## src/rtl/hazard_stall_controller_pkg.sv

```systemverilog
// Shared pipeline definitions for the hazard/stall controller.
// Holds the register-index width, the controller state encoding and the
// register-match helper used by hazard detection.
package hazard_stall_controller_pkg;

  localparam int REG_W = 5;

  typedef enum logic [1:0] {
    ST_RUN    = 2'd0,
    ST_STALL  = 2'd1,
    ST_FREEZE = 2'd2
  } state_t;

  // A producer/consumer pair only conflicts on a real register: $zero never matches.
  function automatic logic reg_match(input logic [REG_W-1:0] a,
                                     input logic [REG_W-1:0] b);
    return (a != {REG_W{1'b0}}) && (a == b);
  endfunction

endpackage

```

## src/rtl/hazard_stall_controller_hazard_detect.sv

```systemverilog
// Combinational hazard detection.
// Compares the ID source registers against the destinations of the
// instructions in EX and MEM and reports the number of bubble cycles (n)
// needed before the ID instruction may proceed.
// Ports:
//   id_rs, id_rt            source registers of the ID instruction
//   id_uses_rt              ID instruction actually reads rt
//   id_branch               ID instruction is a branch resolved in ID
//   id_ex_mem_read          EX instruction is a load
//   id_ex_reg_write         EX instruction writes a register
//   id_ex_write_reg         EX destination register
//   ex_mem_mem_read         MEM instruction is a load
//   ex_mem_write_reg        MEM destination register
//   n                       required stall count (0..2)
module hazard_detect
  import hazard_stall_controller_pkg::*;
(
  input  logic [REG_W-1:0] id_rs,
  input  logic [REG_W-1:0] id_rt,
  input  logic             id_uses_rt,
  input  logic             id_branch,
  input  logic             id_ex_mem_read,
  input  logic             id_ex_reg_write,
  input  logic [REG_W-1:0] id_ex_write_reg,
  input  logic             ex_mem_mem_read,
  input  logic [REG_W-1:0] ex_mem_write_reg,
  output logic [1:0]       n
);

  logic ex_hit;
  logic mem_hit;

  // Source-register matches against the EX and MEM destinations.
  always_comb begin
    ex_hit  = reg_match(id_rs, id_ex_write_reg) ||
              (id_uses_rt && reg_match(id_rt, id_ex_write_reg));
    mem_hit = reg_match(id_rs, ex_mem_write_reg) ||
              (id_uses_rt && reg_match(id_rt, ex_mem_write_reg));
  end

  // Take the largest stall demanded by any applicable rule.
  always_comb begin
    n = 2'd0;
    if (id_branch && id_ex_mem_read && ex_hit) begin
      // Load data reaches the ID comparator only after EX and MEM.
      n = 2'd2;
    end else if (id_ex_mem_read && ex_hit) begin
      n = 2'd1;
    end else if (id_branch && id_ex_reg_write && !id_ex_mem_read && ex_hit) begin
      n = 2'd1;
    end else if (id_branch && ex_mem_mem_read && mem_hit) begin
      n = 2'd1;
    end else begin
      n = 2'd0;
    end
  end

endmodule

```

## src/rtl/hazard_stall_controller.sv

```systemverilog
// Pipeline hazard/stall controller.
// Inserts bubbles for load-use and branch-operand hazards, flushes IF/ID on
// taken branches and jumps, and freezes the back end while data memory is
// busy. All control outputs are same-cycle decodes of state and inputs.
// Ports:
//   clk, rst                         clock, synchronous active-high reset
//   ID_Rs, ID_Rt, ID_UsesRt          ID instruction sources
//   ID_Branch, ID_BranchTaken, ID_Jump  ID control-flow information
//   ID_Ex_MemRead, ID_Ex_RegWrite, ID_Ex_WriteReg  EX instruction info
//   Ex_Mem_MemRead, Ex_Mem_WriteReg  MEM instruction info
//   MemBusy                          data memory not ready
//   PCWrite, IF_ID_Write             front-end enables
//   ID_Ex_Bubble                     zero ID/EX control fields
//   IF_ID_Flush                      squash the IF/ID instruction
//   PipeHold                         freeze ID/EX, EX/MEM, MEM/WB
//   StallCycles                      saturating bubble-cycle count
module hazard_stall_controller
  import hazard_stall_controller_pkg::*;
(
  input  logic             clk,
  input  logic             rst,
  input  logic [REG_W-1:0] ID_Rs,
  input  logic [REG_W-1:0] ID_Rt,
  input  logic             ID_UsesRt,
  input  logic             ID_Branch,
  input  logic             ID_BranchTaken,
  input  logic             ID_Jump,
  input  logic             ID_Ex_MemRead,
  input  logic             ID_Ex_RegWrite,
  input  logic [REG_W-1:0] ID_Ex_WriteReg,
  input  logic             Ex_Mem_MemRead,
  input  logic [REG_W-1:0] Ex_Mem_WriteReg,
  input  logic             MemBusy,
  output logic             PCWrite,
  output logic             IF_ID_Write,
  output logic             ID_Ex_Bubble,
  output logic             IF_ID_Flush,
  output logic             PipeHold,
  output logic [15:0]      StallCycles
);

  logic [1:0]  n;
  state_t      state;
  state_t      ret_state;
  state_t      eff_state;
  state_t      next_state;
  state_t      next_ret;
  logic [1:0]  cnt;
  logic [1:0]  next_cnt;
  logic [15:0] stall_count;

  hazard_detect u_hazard_detect (
    .id_rs            (ID_Rs),
    .id_rt            (ID_Rt),
    .id_uses_rt       (ID_UsesRt),
    .id_branch        (ID_Branch),
    .id_ex_mem_read   (ID_Ex_MemRead),
    .id_ex_reg_write  (ID_Ex_RegWrite),
    .id_ex_write_reg  (ID_Ex_WriteReg),
    .ex_mem_mem_read  (Ex_Mem_MemRead),
    .ex_mem_write_reg (Ex_Mem_WriteReg),
    .n                (n)
  );

  // In FREEZE the retained state is what gets evaluated once MemBusy drops,
  // so the release cycle behaves exactly like the state it interrupted.
  always_comb begin
    if (state == ST_FREEZE) begin
      eff_state = ret_state;
    end else begin
      eff_state = state;
    end
  end

  // Next-state and output decode.
  always_comb begin
    next_state   = eff_state;
    next_ret     = ret_state;
    next_cnt     = cnt;
    PCWrite      = 1'b1;
    IF_ID_Write  = 1'b1;
    ID_Ex_Bubble = 1'b0;
    IF_ID_Flush  = 1'b0;
    PipeHold     = 1'b0;
    if (rst) begin
      next_state = ST_RUN;
      next_ret   = ST_RUN;
      next_cnt   = 2'd0;
    end else if (MemBusy) begin
      // Memory stall dominates; cnt and the interrupted state are kept.
      PipeHold    = 1'b1;
      PCWrite     = 1'b0;
      IF_ID_Write = 1'b0;
      next_state  = ST_FREEZE;
      next_ret    = eff_state;
    end else begin
      case (eff_state)
        ST_RUN: begin
          if (n != 2'd0) begin
            PCWrite      = 1'b0;
            IF_ID_Write  = 1'b0;
            ID_Ex_Bubble = 1'b1;
            if (n == 2'd2) begin
              next_state = ST_STALL;
              next_cnt   = n - 2'd1;
            end else begin
              next_state = ST_RUN;
              next_cnt   = 2'd0;
            end
          end else begin
            next_state = ST_RUN;
            if (ID_Jump || (ID_Branch && ID_BranchTaken)) begin
              IF_ID_Flush = 1'b1;
            end else begin
              IF_ID_Flush = 1'b0;
            end
          end
        end
        ST_STALL: begin
          // Hazards are not re-evaluated while counting down.
          PCWrite      = 1'b0;
          IF_ID_Write  = 1'b0;
          ID_Ex_Bubble = 1'b1;
          if (cnt <= 2'd1) begin
            next_state = ST_RUN;
            next_cnt   = 2'd0;
          end else begin
            next_state = ST_STALL;
            next_cnt   = cnt - 2'd1;
          end
        end
        default: begin
          next_state = ST_RUN;
          next_cnt   = 2'd0;
        end
      endcase
    end
  end

  // State, counter and bubble-statistics registers.
  always_ff @(posedge clk) begin
    if (rst) begin
      state       <= ST_RUN;
      ret_state   <= ST_RUN;
      cnt         <= 2'd0;
      stall_count <= 16'd0;
    end else begin
      state     <= next_state;
      ret_state <= next_ret;
      cnt       <= next_cnt;
      if (ID_Ex_Bubble && (stall_count != 16'hFFFF)) begin
        stall_count <= stall_count + 16'd1;
      end else begin
        stall_count <= stall_count;
      end
    end
  end

  assign StallCycles = stall_count;

endmodule

```

## config.mk

```make
export PLATFORM = ihp-sg13g2
export DESIGN_NAME = hazard_stall_controller
export DESIGN_NICKNAME = d
export VERILOG_FILES = /design/src/rtl/hazard_stall_controller_pkg.sv /design/src/rtl/hazard_stall_controller_hazard_detect.sv /design/src/rtl/hazard_stall_controller.sv
export SDC_FILE = /design/constraint.sdc
export NUM_CORES = 1
export LEC_CHECK = 0
export BUFFER_PORTS_ARGS = -buffer_cell sg13g2_buf_4
export CAP_MARGIN = 20
export CELL_PAD_IN_SITES_DETAIL_PLACEMENT = 1
export CELL_PAD_IN_SITES_GLOBAL_PLACEMENT = 1
export CORE_UTILIZATION = 30
export CTS_BUF_LIST = sg13g2_buf_16
export CTS_CLUSTER_SIZE = 4
export DETAILED_ROUTE_END_ITERATION = 16
export PLACE_DENSITY_LB_ADDON = 0.12
export SLEW_MARGIN = 20
export SYNTH_ARGS = -nofsm -noshare
export SYNTH_HDL_FRONTEND = slang
export SYNTH_SLANG_ARGS = --single-unit
```

## constraint.sdc

```tcl
create_clock -name clk -period 3.2 [get_ports clk]
set_input_delay 0.16 -clock clk [delete_from_list [all_inputs] [get_ports clk]]
set_output_delay 0.16 -clock clk [all_outputs]
set_load 0.02 [all_outputs]
```

### Word level (Yosys, flattened, before mapping)

Index checks and enable logic that the tools add are counted.

* register bits after elaboration: 22
* bits of input ports: 30
* output and inout bits: 21
* logic and storage cells: 74

* add/subtract/negate cells: 3
* $lt $le $gt $ge: 1
* equality and inequality tests: 9
* mux-type cells: 29
* bitwise logic cells: 1
* reduce and logical (&&, ||, !) cells: 26

Operator list (number)
* $eq 5x5->1: 4
* $mux 2: 9
* $add 16x1->16 const B: 1
* $logic_and 1x1->1: 16
* $mux 1: 16
* $ne 16x16->1 const B: 1
* $reduce_bool 5->1: 2
* $pmux 2 s2: 2
* $eq 2x2->1 const B: 2
* $pmux 1 s2: 2
* $sub 2x1->2 const B: 2
* $logic_or 1x1->1: 3
* $eq 2x1->1 const B: 1
* $le 2x1->1 const B: 1
* $logic_not 2->1: 1
* $ne 2x2->1 const B: 1
* $reduce_and 2->1: 1
* $reduce_bool 2->1: 1
* $reduce_or 2->1: 1
* $logic_not 1->1: 1
* $not 1->1: 1

### Longest topological paths before layout

Gate-level depths: netlist of run 1.

* depth in word-level cells: 15
* gate-level depth with buffers: 8
* mapped depth without buffers: 7

### Modules after synthesis

A second synthesis of run 1 with hierarchy kept.

* cells, all modules: 190
* area total of the unflattened synthesis: 2790.4 µm²

By module, submodules not included
* hazard_stall_controller: times used 1, cells each 145, area each 2248.0 µm²
* hazard_detect: times used 1, cells each 45, area each 542.4 µm²

### Worst setup path after synthesis of run 1

Ideal clock, no wire load.

* kind: input -> output
* start: input port ID_Rs[4]
* end: output port PCWrite
* arrival: 1.220 ns
* data required time: 3.040 ns
* slack: 1.820 ns
* stages on the path: 8
* buffers on the path: 1
* path through: nor4_2 -> a221oi_1 -> a22oi_1 -> o21ai_1 -> nor2_1 -> a21oi_1 -> o21ai_1 -> buf_1

* cells in the longest elaborated chain, start to end: 13

RTL lines
* start: declaration: RTL line hazard_stall_controller.sv:22 `input logic [REG_W-1:0] ID_Rs,`
* $eq 5x5->1 or $reduce_bool 5->1 (tied branches): RTL line hazard_stall_controller_pkg.sv:17 `return (a != {REG_W{1'b0}}) && (a == b);`
* $logic_and 1x1->1: RTL line hazard_stall_controller_pkg.sv:17
* $logic_or 1x1->1: RTL line hazard_stall_controller_hazard_detect.sv:37 `mem_hit = reg_match(id_rs, ex_mem_write_reg) ||`
* $logic_and 1x1->1: RTL line hazard_stall_controller_hazard_detect.sv:51 `end else if (id_branch && ex_mem_mem_read && mem_hit) begin`
* $mux 1: RTL line hazard_stall_controller_hazard_detect.sv:51
* $mux 2: RTL line hazard_stall_controller_hazard_detect.sv:49 `end else if (id_branch && id_ex_reg_write && !id_ex_mem_read && ex_hit) begin`
* $mux 2: RTL line hazard_stall_controller_hazard_detect.sv:47 `end else if (id_ex_mem_read && ex_hit) begin`
* $mux 2 *: RTL line hazard_stall_controller_hazard_detect.sv:44 `if (id_branch && id_ex_mem_read && ex_hit) begin`
* $reduce_bool 2->1 *: RTL line hazard_stall_controller.sv:99 `if (n != 2'd0) begin`
* $mux 1 *
* $pmux 1 s2 *
* $mux 1 * (2 in a row)
* end: declaration: RTL line hazard_stall_controller.sv:34 `output logic PCWrite,`

Mark *: on every way between the ends. The rest lies on a longest branch, timed or not.

### Worst setup path in the final report of run 1

* start: input port ID_Rt[4]
* end: output port ID_Ex_Bubble

* cells in the longest elaborated chain, start to end: 14

RTL lines
* start: declaration: RTL line hazard_stall_controller.sv:23 `input logic [REG_W-1:0] ID_Rt,`
* $eq 5x5->1 or $reduce_bool 5->1 (tied branches): RTL line hazard_stall_controller_pkg.sv:17
* $logic_and 1x1->1: RTL line hazard_stall_controller_pkg.sv:17
* $logic_and 1x1->1: RTL line hazard_stall_controller_hazard_detect.sv:38 `(id_uses_rt && reg_match(id_rt, ex_mem_write_reg));`
* $logic_or 1x1->1: RTL line hazard_stall_controller_hazard_detect.sv:37
* $logic_and 1x1->1: RTL line hazard_stall_controller_hazard_detect.sv:51
* $mux 1: RTL line hazard_stall_controller_hazard_detect.sv:51
* $mux 2: RTL line hazard_stall_controller_hazard_detect.sv:49
* $mux 2: RTL line hazard_stall_controller_hazard_detect.sv:47
* $mux 2 *: RTL line hazard_stall_controller_hazard_detect.sv:44
* $reduce_bool 2->1 *: RTL line hazard_stall_controller.sv:99
* $mux 1 *: RTL line hazard_stall_controller.sv:99
* $pmux 1 s2 *: RTL line hazard_stall_controller.sv:97 `case (eff_state)`
* $mux 1 *: RTL line hazard_stall_controller.sv:89 `end else if (MemBusy) begin`
* $mux 1 *: RTL line hazard_stall_controller.sv:85 `if (rst) begin`
* end: declaration: RTL line hazard_stall_controller.sv:36 `output logic ID_Ex_Bubble,`

Marked as above.

==> results of run 1 <==
==> routing by layer <==
metal   routed length (um)  up-vias  global-route usage [%]
Metal2                3690      622                    13.6
Metal4                   8        0                       0
Metal5                   0        -                       0
Metal3                2700        4                    8.31
Metal1                   -      819                       -
==> stage by stage <==
stage          utilization [%]  setup WS [ns]  cell area (sq um)  hold slack, ns
2_1_floorplan                -           1.82               2900           0.249
3_3_place_gp              42.0           1.55               3620           0.262
3_5_place_dp              42.0           1.54               3620           0.271
4_1_cts                   44.7           1.61               3860           0.183
5_1_grt                   44.7           1.49               3860           0.184
6_report                  44.7           1.64               3860           0.189
==> state kept, by name (all words and copies together) (netlist names) <==
signal	cells
StallCycles	16
cnt	2
state	2
ret_state	2
==> Yosys cell counts <==
master	instances
or3_1	8
nor2b_1	5
buf_2	2
tiehi	1
nand2b_1	5
or2_1	5
and4_1	2
a21oi_1	15
nor4_1	1
or4_1	3
and2_1	6
inv_1	14
nor2_1	11
nand4_1	2
or2_2	1
dfrbpq_1	22
xor2_1	10
nor4_2	2
nor2_2	1
xnor2_1	7
a221oi_1	4
mux2_1	1
nand2_1	15
nand3_1	6
a22oi_1	3
o21ai_1	24
nor3_1	9
buf_1	4
and3_1	3
==> logic make-up (layout without fill, tap and decap cells) <==
kind of cell	count (synthesis)	after routing
xor gates and xnor gates	17	17
AOI/OAI and AO/OA	46	46
and+or+nand+nor	85	85
other	1	22
muxes	1	1
buffers and inverters	20	77
DFF	22	22
==> final cells by class <==
type                       instances  area share (%)
timing repair buffer              56            20.0
clock buffer                       5            5.88
multi-input combinational        149            39.8
tie                               22            4.14
clock inverter                     2           0.282
inverter                          14            1.98
sequential                        22            28.0
==> worst max-delay path, cell delays in order <==
cell and delay (ns):
buf_4 0.07, nor4_2 0.16, a221oi_1 0.12, a22oi_1 0.20, nor2_2 0.13, o21ai_1 0.19
buf_1 0.22, inv_1 0.06, buf_4 0.09
==> final timing paths <==
kind                                       from              to  cells after the start
worst max register to register  StallCycles[10]  StallCycles[7]                      8
worst min-delay path                    MemBusy        state[1]                      2
worst max-delay path                   ID_Rt[4]    ID_Ex_Bubble                      9
worst min register to register           cnt[1]          cnt[1]                      2
==> power groups by stage <==
stage	clock [mW]	sequential, mW	combinational (mW)
floorplan	0	0.378	0.0286
global placement	0	0.378	0.0642
detailed placement	0	0.378	0.0647
CTS	0.327	0.375	0.0649
global route	0.339	0.375	0.0710
finish	0.321	0.375	0.0642
==> impl_metrics.json, run 1 <==
{
  "status": "completed",
  "cts_resized": 0,
  "start_util_pct": 31.8,
  "synth_mux_area_share_pct": 0.661,
  "synth-compound-area-share_pct": 16.2,
  "grt-ovfl-total": 0,
  "grt_usage_pct": 5.31,
  "clk_pin_slew_ns": 0.02,
  "rows": 24,
  "start_kind": "primary input",
  "io_pins": 51,
  "synth.distinct_cells": 29,
  "rsz0062_at_grt": "false",
  "drt_iter0_markers": 55,
  "clkPwrFrac_pct": 42.2,
  "syn_to_final_growth_pct": 40.5,
  "holdBufCountCts": 0,
  "switching_power_uw": 122,
  "p_leak_nw": 297,
  "firstDrtPassIters": 3,
  "total_power_uw": 760,
  "die_w_um": 131,
  "yosys_warnings": 1,
  "syn-mean-instance-area_sq_um": 14.3,
  "pwr-share-seq_pct": 49.4,
  "dpl.hpwl_um": 5310,
  "fin_crit_ns": 1.56,
  "multi_input_area_sq_um": 1530,
  "layout_commonest_cell": "buf_4",
  "synth_simple_gate_area_share_pct": 30.1,
  "hp-class": "in -> reg",
  "cp_data_arrival_time_ns": 1.40,
  "syn_inst": 192,
  "relSlewSlack_pct": 85.5,
  "n_tap_cell": 0,
  "drive_gt1_share_pct": 21.9,
  "portBuffers": 50,
  "grt_pass1_wl_um": 10200,
  "core-area_sq_um": 8620,
  "drv_fanout": 0,
  "tightest_slew_ns": 0.364,
  "fillers": 620,
  "placed_cells": 263,
  "fin_crit_sh_pct": 48.8,
  "cp-end-kind": "primary output",
  "synth.largest_area_cell": "dfrbpq_1",
  "ys_seq_elements": 22,
  "reg2reg_slack_ns": 1.73,
  "antenna_found_initial": 0,
  "internal_power_uw": 637,
  "synth_xor_area_share_pct": 9.00,
  "cts_made_buffers": 5,
  "gp_congestion": 0.546,
  "setup_viol": 0,
  "drt-total-wl_um": 6400,
  "die_area_sq_um": 17100,
  "irDropWorstVdd_v": 0.00274,
  "setup-tns-final_ns": 0,
  "finalHoldViolations": 0,
  "die_y_um": 131,
  "cp_max_fo": 8,
  "switching_share_pct": 16.1,
  "synth.cell_area_sq_um": 2740,
  "yosysSeqAreaShare_pct": 39.3,
  "worstPathRequired_ns": 3.04,
  "slew_viol_final": 0,
  "maxCapViolations": 0,
  "final_nets": 300,
  "final_cell_mix": "50 x buf_4, 24 x o21ai_1, 22 x dfrbpq_1, 22 x tiehi, 16 x inv_1",
  "power_density_nw_per_um2": 197,
  "cts_tree": "built",
  "comb_power_share_pct": 8.5,
  "h-tree-depth": 2,
  "grt_max_degree": 9,
  "clock_tree.buffer_depth": 2,
  "synth_comb_area_leader": "simple AND/OR/NAND/NOR gates",
  "cts_root_buf": "buf_16",
  "fmax_ghz": 0.640,
  "wl_per_cell_um": 23.7,
  "regArea_sq_um": 1080,
  "synth_top_area_share_pct": 39.3,
  "num_vias": 1445,
  "postCtsSetupBuffers": 0,
  "route.detailed.drc": 0,
  "cts_sinks": 22,
  "critical_path_class": "in -> out",
  "grt_pass1_vias": 1585,
  "ant_nets": 0,
  "clock_skew_ns": 0.00170,
  "fin_cells": 270,
  "routed_via_density": 5.35,
  "num_antenna_cells": 0,
  "insertion_delay_ns": 0.14,
  "yosys-top-cells-area": "dfrbpq_1 39%, o21ai_1 7.9%, xor2_1 5.3%"
}
Power figures use the tool's default switching activity.
==> inputs of run 2 (changes only) <==
Clock period 3.2 ns to 1.4 ns, I/O delays scaled along.
==> run 2 against run 1 <==
Net effect:
- setup slack got worse by 1.5 ns
- combinational power increased by 130%
- sequential power increased by 130%
- critical path depth decreased by 1
- critical path type is now reg -> reg
- register-to-register slack got worse by 1.6 ns
- total power increased by 130%
- sequential share of layout area decreased by 1.5 points
- wire length increased by 3.7%
- largest cell class unchanged
- via count increased by 4.5%
- critical endpoint is now StallCycles[11]
- count of clock-buffer cells in the layout unchanged
==> impl_metrics.json, run 2 (same netlist as run 1, synthesis figures left out) <==
{
  "clock_skew_ns": 0.00112,
  "worstPathCellList": "nand3_1, or2_1, or3_1, nor3_2, o21ai_1, buf_2, or3_1, a21oi_1",
  "route.detailed.drc": 0,
  "final_nets": 324,
  "holdBufCountCts": 0,
  "irDropWorstVdd_v": 0.00322,
  "wl_metal2_um": 3950,
  "start_util_pct": 31.8,
  "power_density_nw_per_um2": 425,
  "ant_nets": 0,
  "final_cell_mix": "52 x buf_4, 25 x buf_1, 24 x o21ai_1",
  "grt_usage_pct": 5.58,
  "routed.top_layer": "Metal3",
  "portBuffers": 50,
  "die_w_um": 131,
  "critPathMaxStageDelay_ns": 0.20,
  "critical_path_class": "reg -> reg",
  "clk_pin_slew_ns": 0.02,
  "cp-end-kind": "flip-flop",
  "grt_pass1_vias": 1687,
  "cp_num_buf_inv": 1,
  "fmax_ghz": 0.780,
  "fin_crit_ns": 1.28,
  "cts_root_buf": "buf_16",
  "io_pins": 51,
  "die_y_um": 131,
  "drt-total-wl_um": 6630,
  "cts_made_buffers": 5,
  "drt_iter0_markers": 60,
  "cts_sinks": 22,
  "grt_pass1_wl_um": 10800,
  "metal3_length_um": 2680,
  "fin_crit_sh_pct": 91.6,
  "critPathSlowestCell": "dfrbpq_1",
  "finalHoldViolations": 0,
  "n_tap_cell": 0,
  "setup_viol": 0,
  "h-tree-depth": 2,
  "cts_tree": "built",
  "slew_viol_final": 0,
  "placed_cells": 281,
  "place_area_sq_um": 3770,
  "rows": 24,
  "clock_tree.buffer_depth": 2,
  "grt-ovfl-total": 0,
  "cp_common_cell": "or3_1",
  "firstDrtPassIters": 4,
  "fin_area_sq_um": 4080,
  "wl_metal4_um": 0,
  "cp_data_arrival_time_ns": 1.29,
  "total_power_mw": 1.73,
  "start_kind": "flip-flop",
  "tightest_slew_ns": 0.269,
  "dpl.hpwl_um": 5520,
  "routed_via_density": 5.14,
  "cp_max_fo": 7,
  "maxCapViolations": 0,
  "p_leak_nw": 285,
  "relSlewSlack_pct": 89.3,
  "worstPathRequired_ns": 1.41,
  "insertion_delay_ns": 0.13,
  "antenna_found_initial": 0,
  "gp_congestion": 0.529,
  "core-area_sq_um": 8620,
  "grt_max_degree": 9,
  "status": "completed",
  "fin_cells": 294,
  "hp-class": "in -> reg",
  "setup-tns-final_ns": 0,
  "crit_family": "simple AND/OR/NAND/NOR gates",
  "num_antenna_cells": 0,
  "largest_reg_flops": 16,
  "drive_gt1_share_pct": 22.4,
  "syn_to_final_growth_pct": 48.5,
  "drv_fanout": 0,
  "wl_per_cell_um": 22.6,
  "die_area_sq_um": 17100,
  "layout_commonest_cell": "buf_4",
  "num_vias": 1510
}
[run 2: layout make-up]
cell class,instances,area [sq um]
Tie cell,22,160
Multi-Input combinational cell,149,1550
Clock inverter,2,10.9
Timing Repair Buffer,80,978
Fill cell,620,4550
Sequential cell,22,1080
Clock buffer,5,227
Inverter,14,76.2
[run 2: power by group]
group,total (mW),switching (mW),internal (mW)
sequential,0.858,0.00209,0.856
clock,0.725,0.201,0.524
combinational,0.150,0.0701,0.0794
[run 2: timing repair]
action,4_1_cts,5_1_grt
gates resized for setup,0,4
endpoints found under the setup margin,0,12
setup buffers,0,6
[run 2: worst register-to-register path: stages (launching register included)]
cell and delay, ns:
dfrbpq_1 0.20, nand3_1 0.11, or2_1 0.15, or3_1 0.20, nor3_2 0.11, o21ai_1 0.06, buf_2 0.12, or3_1 0.14
a21oi_1 0.07
[run 2: final timing paths]
check	from	endpoint	slack [ns]	cells after the start
min reg2reg	cnt[1]	cnt[1]	0.27	2
max	StallCycles[2]	StallCycles[11]	0.12	8
min	MemBusy	cnt[1]	0.15	3
max reg2reg	StallCycles[2]	StallCycles[11]	0.12	8
[run 2: through the flow]
step	setup slack (ns)	utilization, %	hold WS [ns]
2_1_floorplan	0.138	-	0.246
3_3_place_gp	0.0374	43.7	0.263
3_5_place_dp	-0.0141	43.7	0.267
4_1_cts	0.000149	46.5	0.149
5_1_grt	-0.00923	47.3	0.164
6_report	0.117	47.3	0.153
[run 2: metal layers]
layer	global-route usage [%]	vias to the layer above
Metal5	0	-
Metal4	0	0
Metal3	8.18	0
Metal2	15.0	643
Metal1	-	867
==> inputs of run 3 (changes only) <==
==> constraint.sdc (replaced) <==
create_clock -name clk -period 1.4 [get_ports clk]
set_input_delay 0.35 -clock clk [delete_from_list [all_inputs] [get_ports clk]]
set_output_delay 0.35 -clock clk [all_outputs]
set_load 0.02 [all_outputs]
==> run 3 against run 2 <==
Net effect:
- the run now ends with negative setup slack unresolved
- clock skew is essentially flat
- non-clock buffer count grew 9
- maximum frequency shrank 25%
- sequential share of layout area shrank 1.9 points
- combinational power grew 23%
- register-to-register slack lost 0.05 ns
- critical path type is now in -> out
- largest cell class unchanged
==> impl_metrics.json, run 3 (same netlist as run 1, synthesis figures left out) <==
{
  "status": "finished, violations left",
  "violations": "negative setup slack",
  "firstDrtPassIters": 4,
  "pre_cts_slack_ns": -0.334,
  "wl_metal2_um": 4200,
  "grt_usage_pct": 5.90,
  "drv_fanout": 0,
  "cp_data_arrival_time_ns": 1.36,
  "drive_gt1_share_pct": 26.4,
  "holdWs_ns": 0.277,
  "die_y_um": 131,
  "metal3_length_um": 2960,
  "setup_ws_ns": -0.315,
  "place_area_sq_um": 3870,
  "io_pins": 51,
  "antenna_found_initial": 0,
  "fin_area_sq_um": 4390,
  "p_leak_nw": 268,
  "rows": 24,
  "largest_reg_flops": 16,
  "final_cell_mix": "43 x buf_4, 27 x buf_1, 24 x o21ai_1",
  "ant_nets": 0,
  "drt-total-wl_um": 7250,
  "portBuffers": 50,
  "fmax_ghz": 0.583,
  "worstPathRequired_ns": 1.05,
  "clock_skew_ns": 0.000879,
  "num_antenna_cells": 0,
  "critical_path_class": "in -> out",
  "total_power_mw": 1.77,
  "cts_tree": "built",
  "dpl.hpwl_um": 5510,
  "wl_per_cell_um": 23.9,
  "core-area_sq_um": 8620,
  "final_util_pct": 50.9,
  "fin_cells": 303,
  "tightest_slew_ns": 0.220,
  "finalHoldViolations": 0,
  "cp-end-kind": "primary output",
  "power_density_nw_per_um2": 404,
  "die_w_um": 131,
  "final_nets": 333,
  "setup_viol": 19,
  "rsz0062_at_grt": "true",
  "grt_pass1_vias": 1766,
  "wl_metal4_um": 84,
  "clock_tree.buffer_depth": 2,
  "setup-tns-final_ns": -3.79,
  "relSlewSlack_pct": 91.2,
  "layout_commonest_cell": "buf_4",
  "gp_congestion": 0.526,
  "irDropWorstVdd_v": 0.00410,
  "h-tree-depth": 2,
  "routed_via_density": 5.40,
  "fin_crit_sh_pct": 122,
  "num_vias": 1637,
  "cts_root_buf": "buf_16",
  "cts_made_buffers": 5,
  "cp_max_fo": 3,
  "start_util_pct": 31.8,
  "route.detailed.drc": 0,
  "fin_crit_ns": 1.71,
  "grt-ovfl-total": 0,
  "n_tap_cell": 0,
  "die_area_sq_um": 17100,
  "hp-class": "reg -> reg",
  "start_kind": "primary input",
  "syn_to_final_growth_pct": 59.9,
  "clk_pin_slew_ns": 0.02,
  "insertion_delay_ns": 0.13,
  "slew_viol_final": 0,
  "placed_cells": 290,
  "grt_max_degree": 9,
  "holdBufCountCts": 0,
  "cts_sinks": 22,
  "drt_iter0_markers": 69,
  "grt_pass1_wl_um": 11400,
  "maxCapViolations": 0
}
[run 3: where the power goes]
group,switching [mW],internal (mW)
combinational,0.0799,0.104
sequential,0.00202,0.856
clock,0.207,0.524
total,0.288,1.48
[run 3: final timing paths]
kind	end	start	cells past startpoint	slack, ns
setup / recovery	PCWrite	ID_Rs[2]	9	-0.31
setup reg to reg	StallCycles[8]	StallCycles[12]	8	0.07
hold / removal	cnt[1]	cnt[1]	2	0.28
hold reg to reg	cnt[1]	cnt[1]	2	0.28
[run 3: repair_timing]
item	4_1_cts	5_1_grt
resized for setup	19	9
pin swaps	20	15
setup buffers	9	7
cloned	0	0
setup endpoints to repair	21	23
[run 3: layer usage]
metal / up-vias / global-route usage (%) / share of wire, %
Metal5: - / 0 / 0
Metal4: 0 / 0 / 1.2
Metal3: 24 / 8.67 / 41
Metal2: 728 / 15.9 / 58
Metal1: 885 / - / -
[run 3: cell type report]
type	count	area [sq um]
inverter	14	78.0
tie	22	160
fill	608	4230
clock buffer	5	227
clock inverter	2	10.9
timing repair buffer	89	1250
sequential	22	1080
multi-input combinational	149	1590
[run 3: critical path, cell delays in order]
cell and delay, ns:
buf_16 0.06, nor4_2 0.16, a221oi_1 0.12, a22oi_1 0.14, o21ai_1 0.12, nor2_2 0.09, a21oi_1 0.05, o21ai_1 0.14
buf_4 0.15
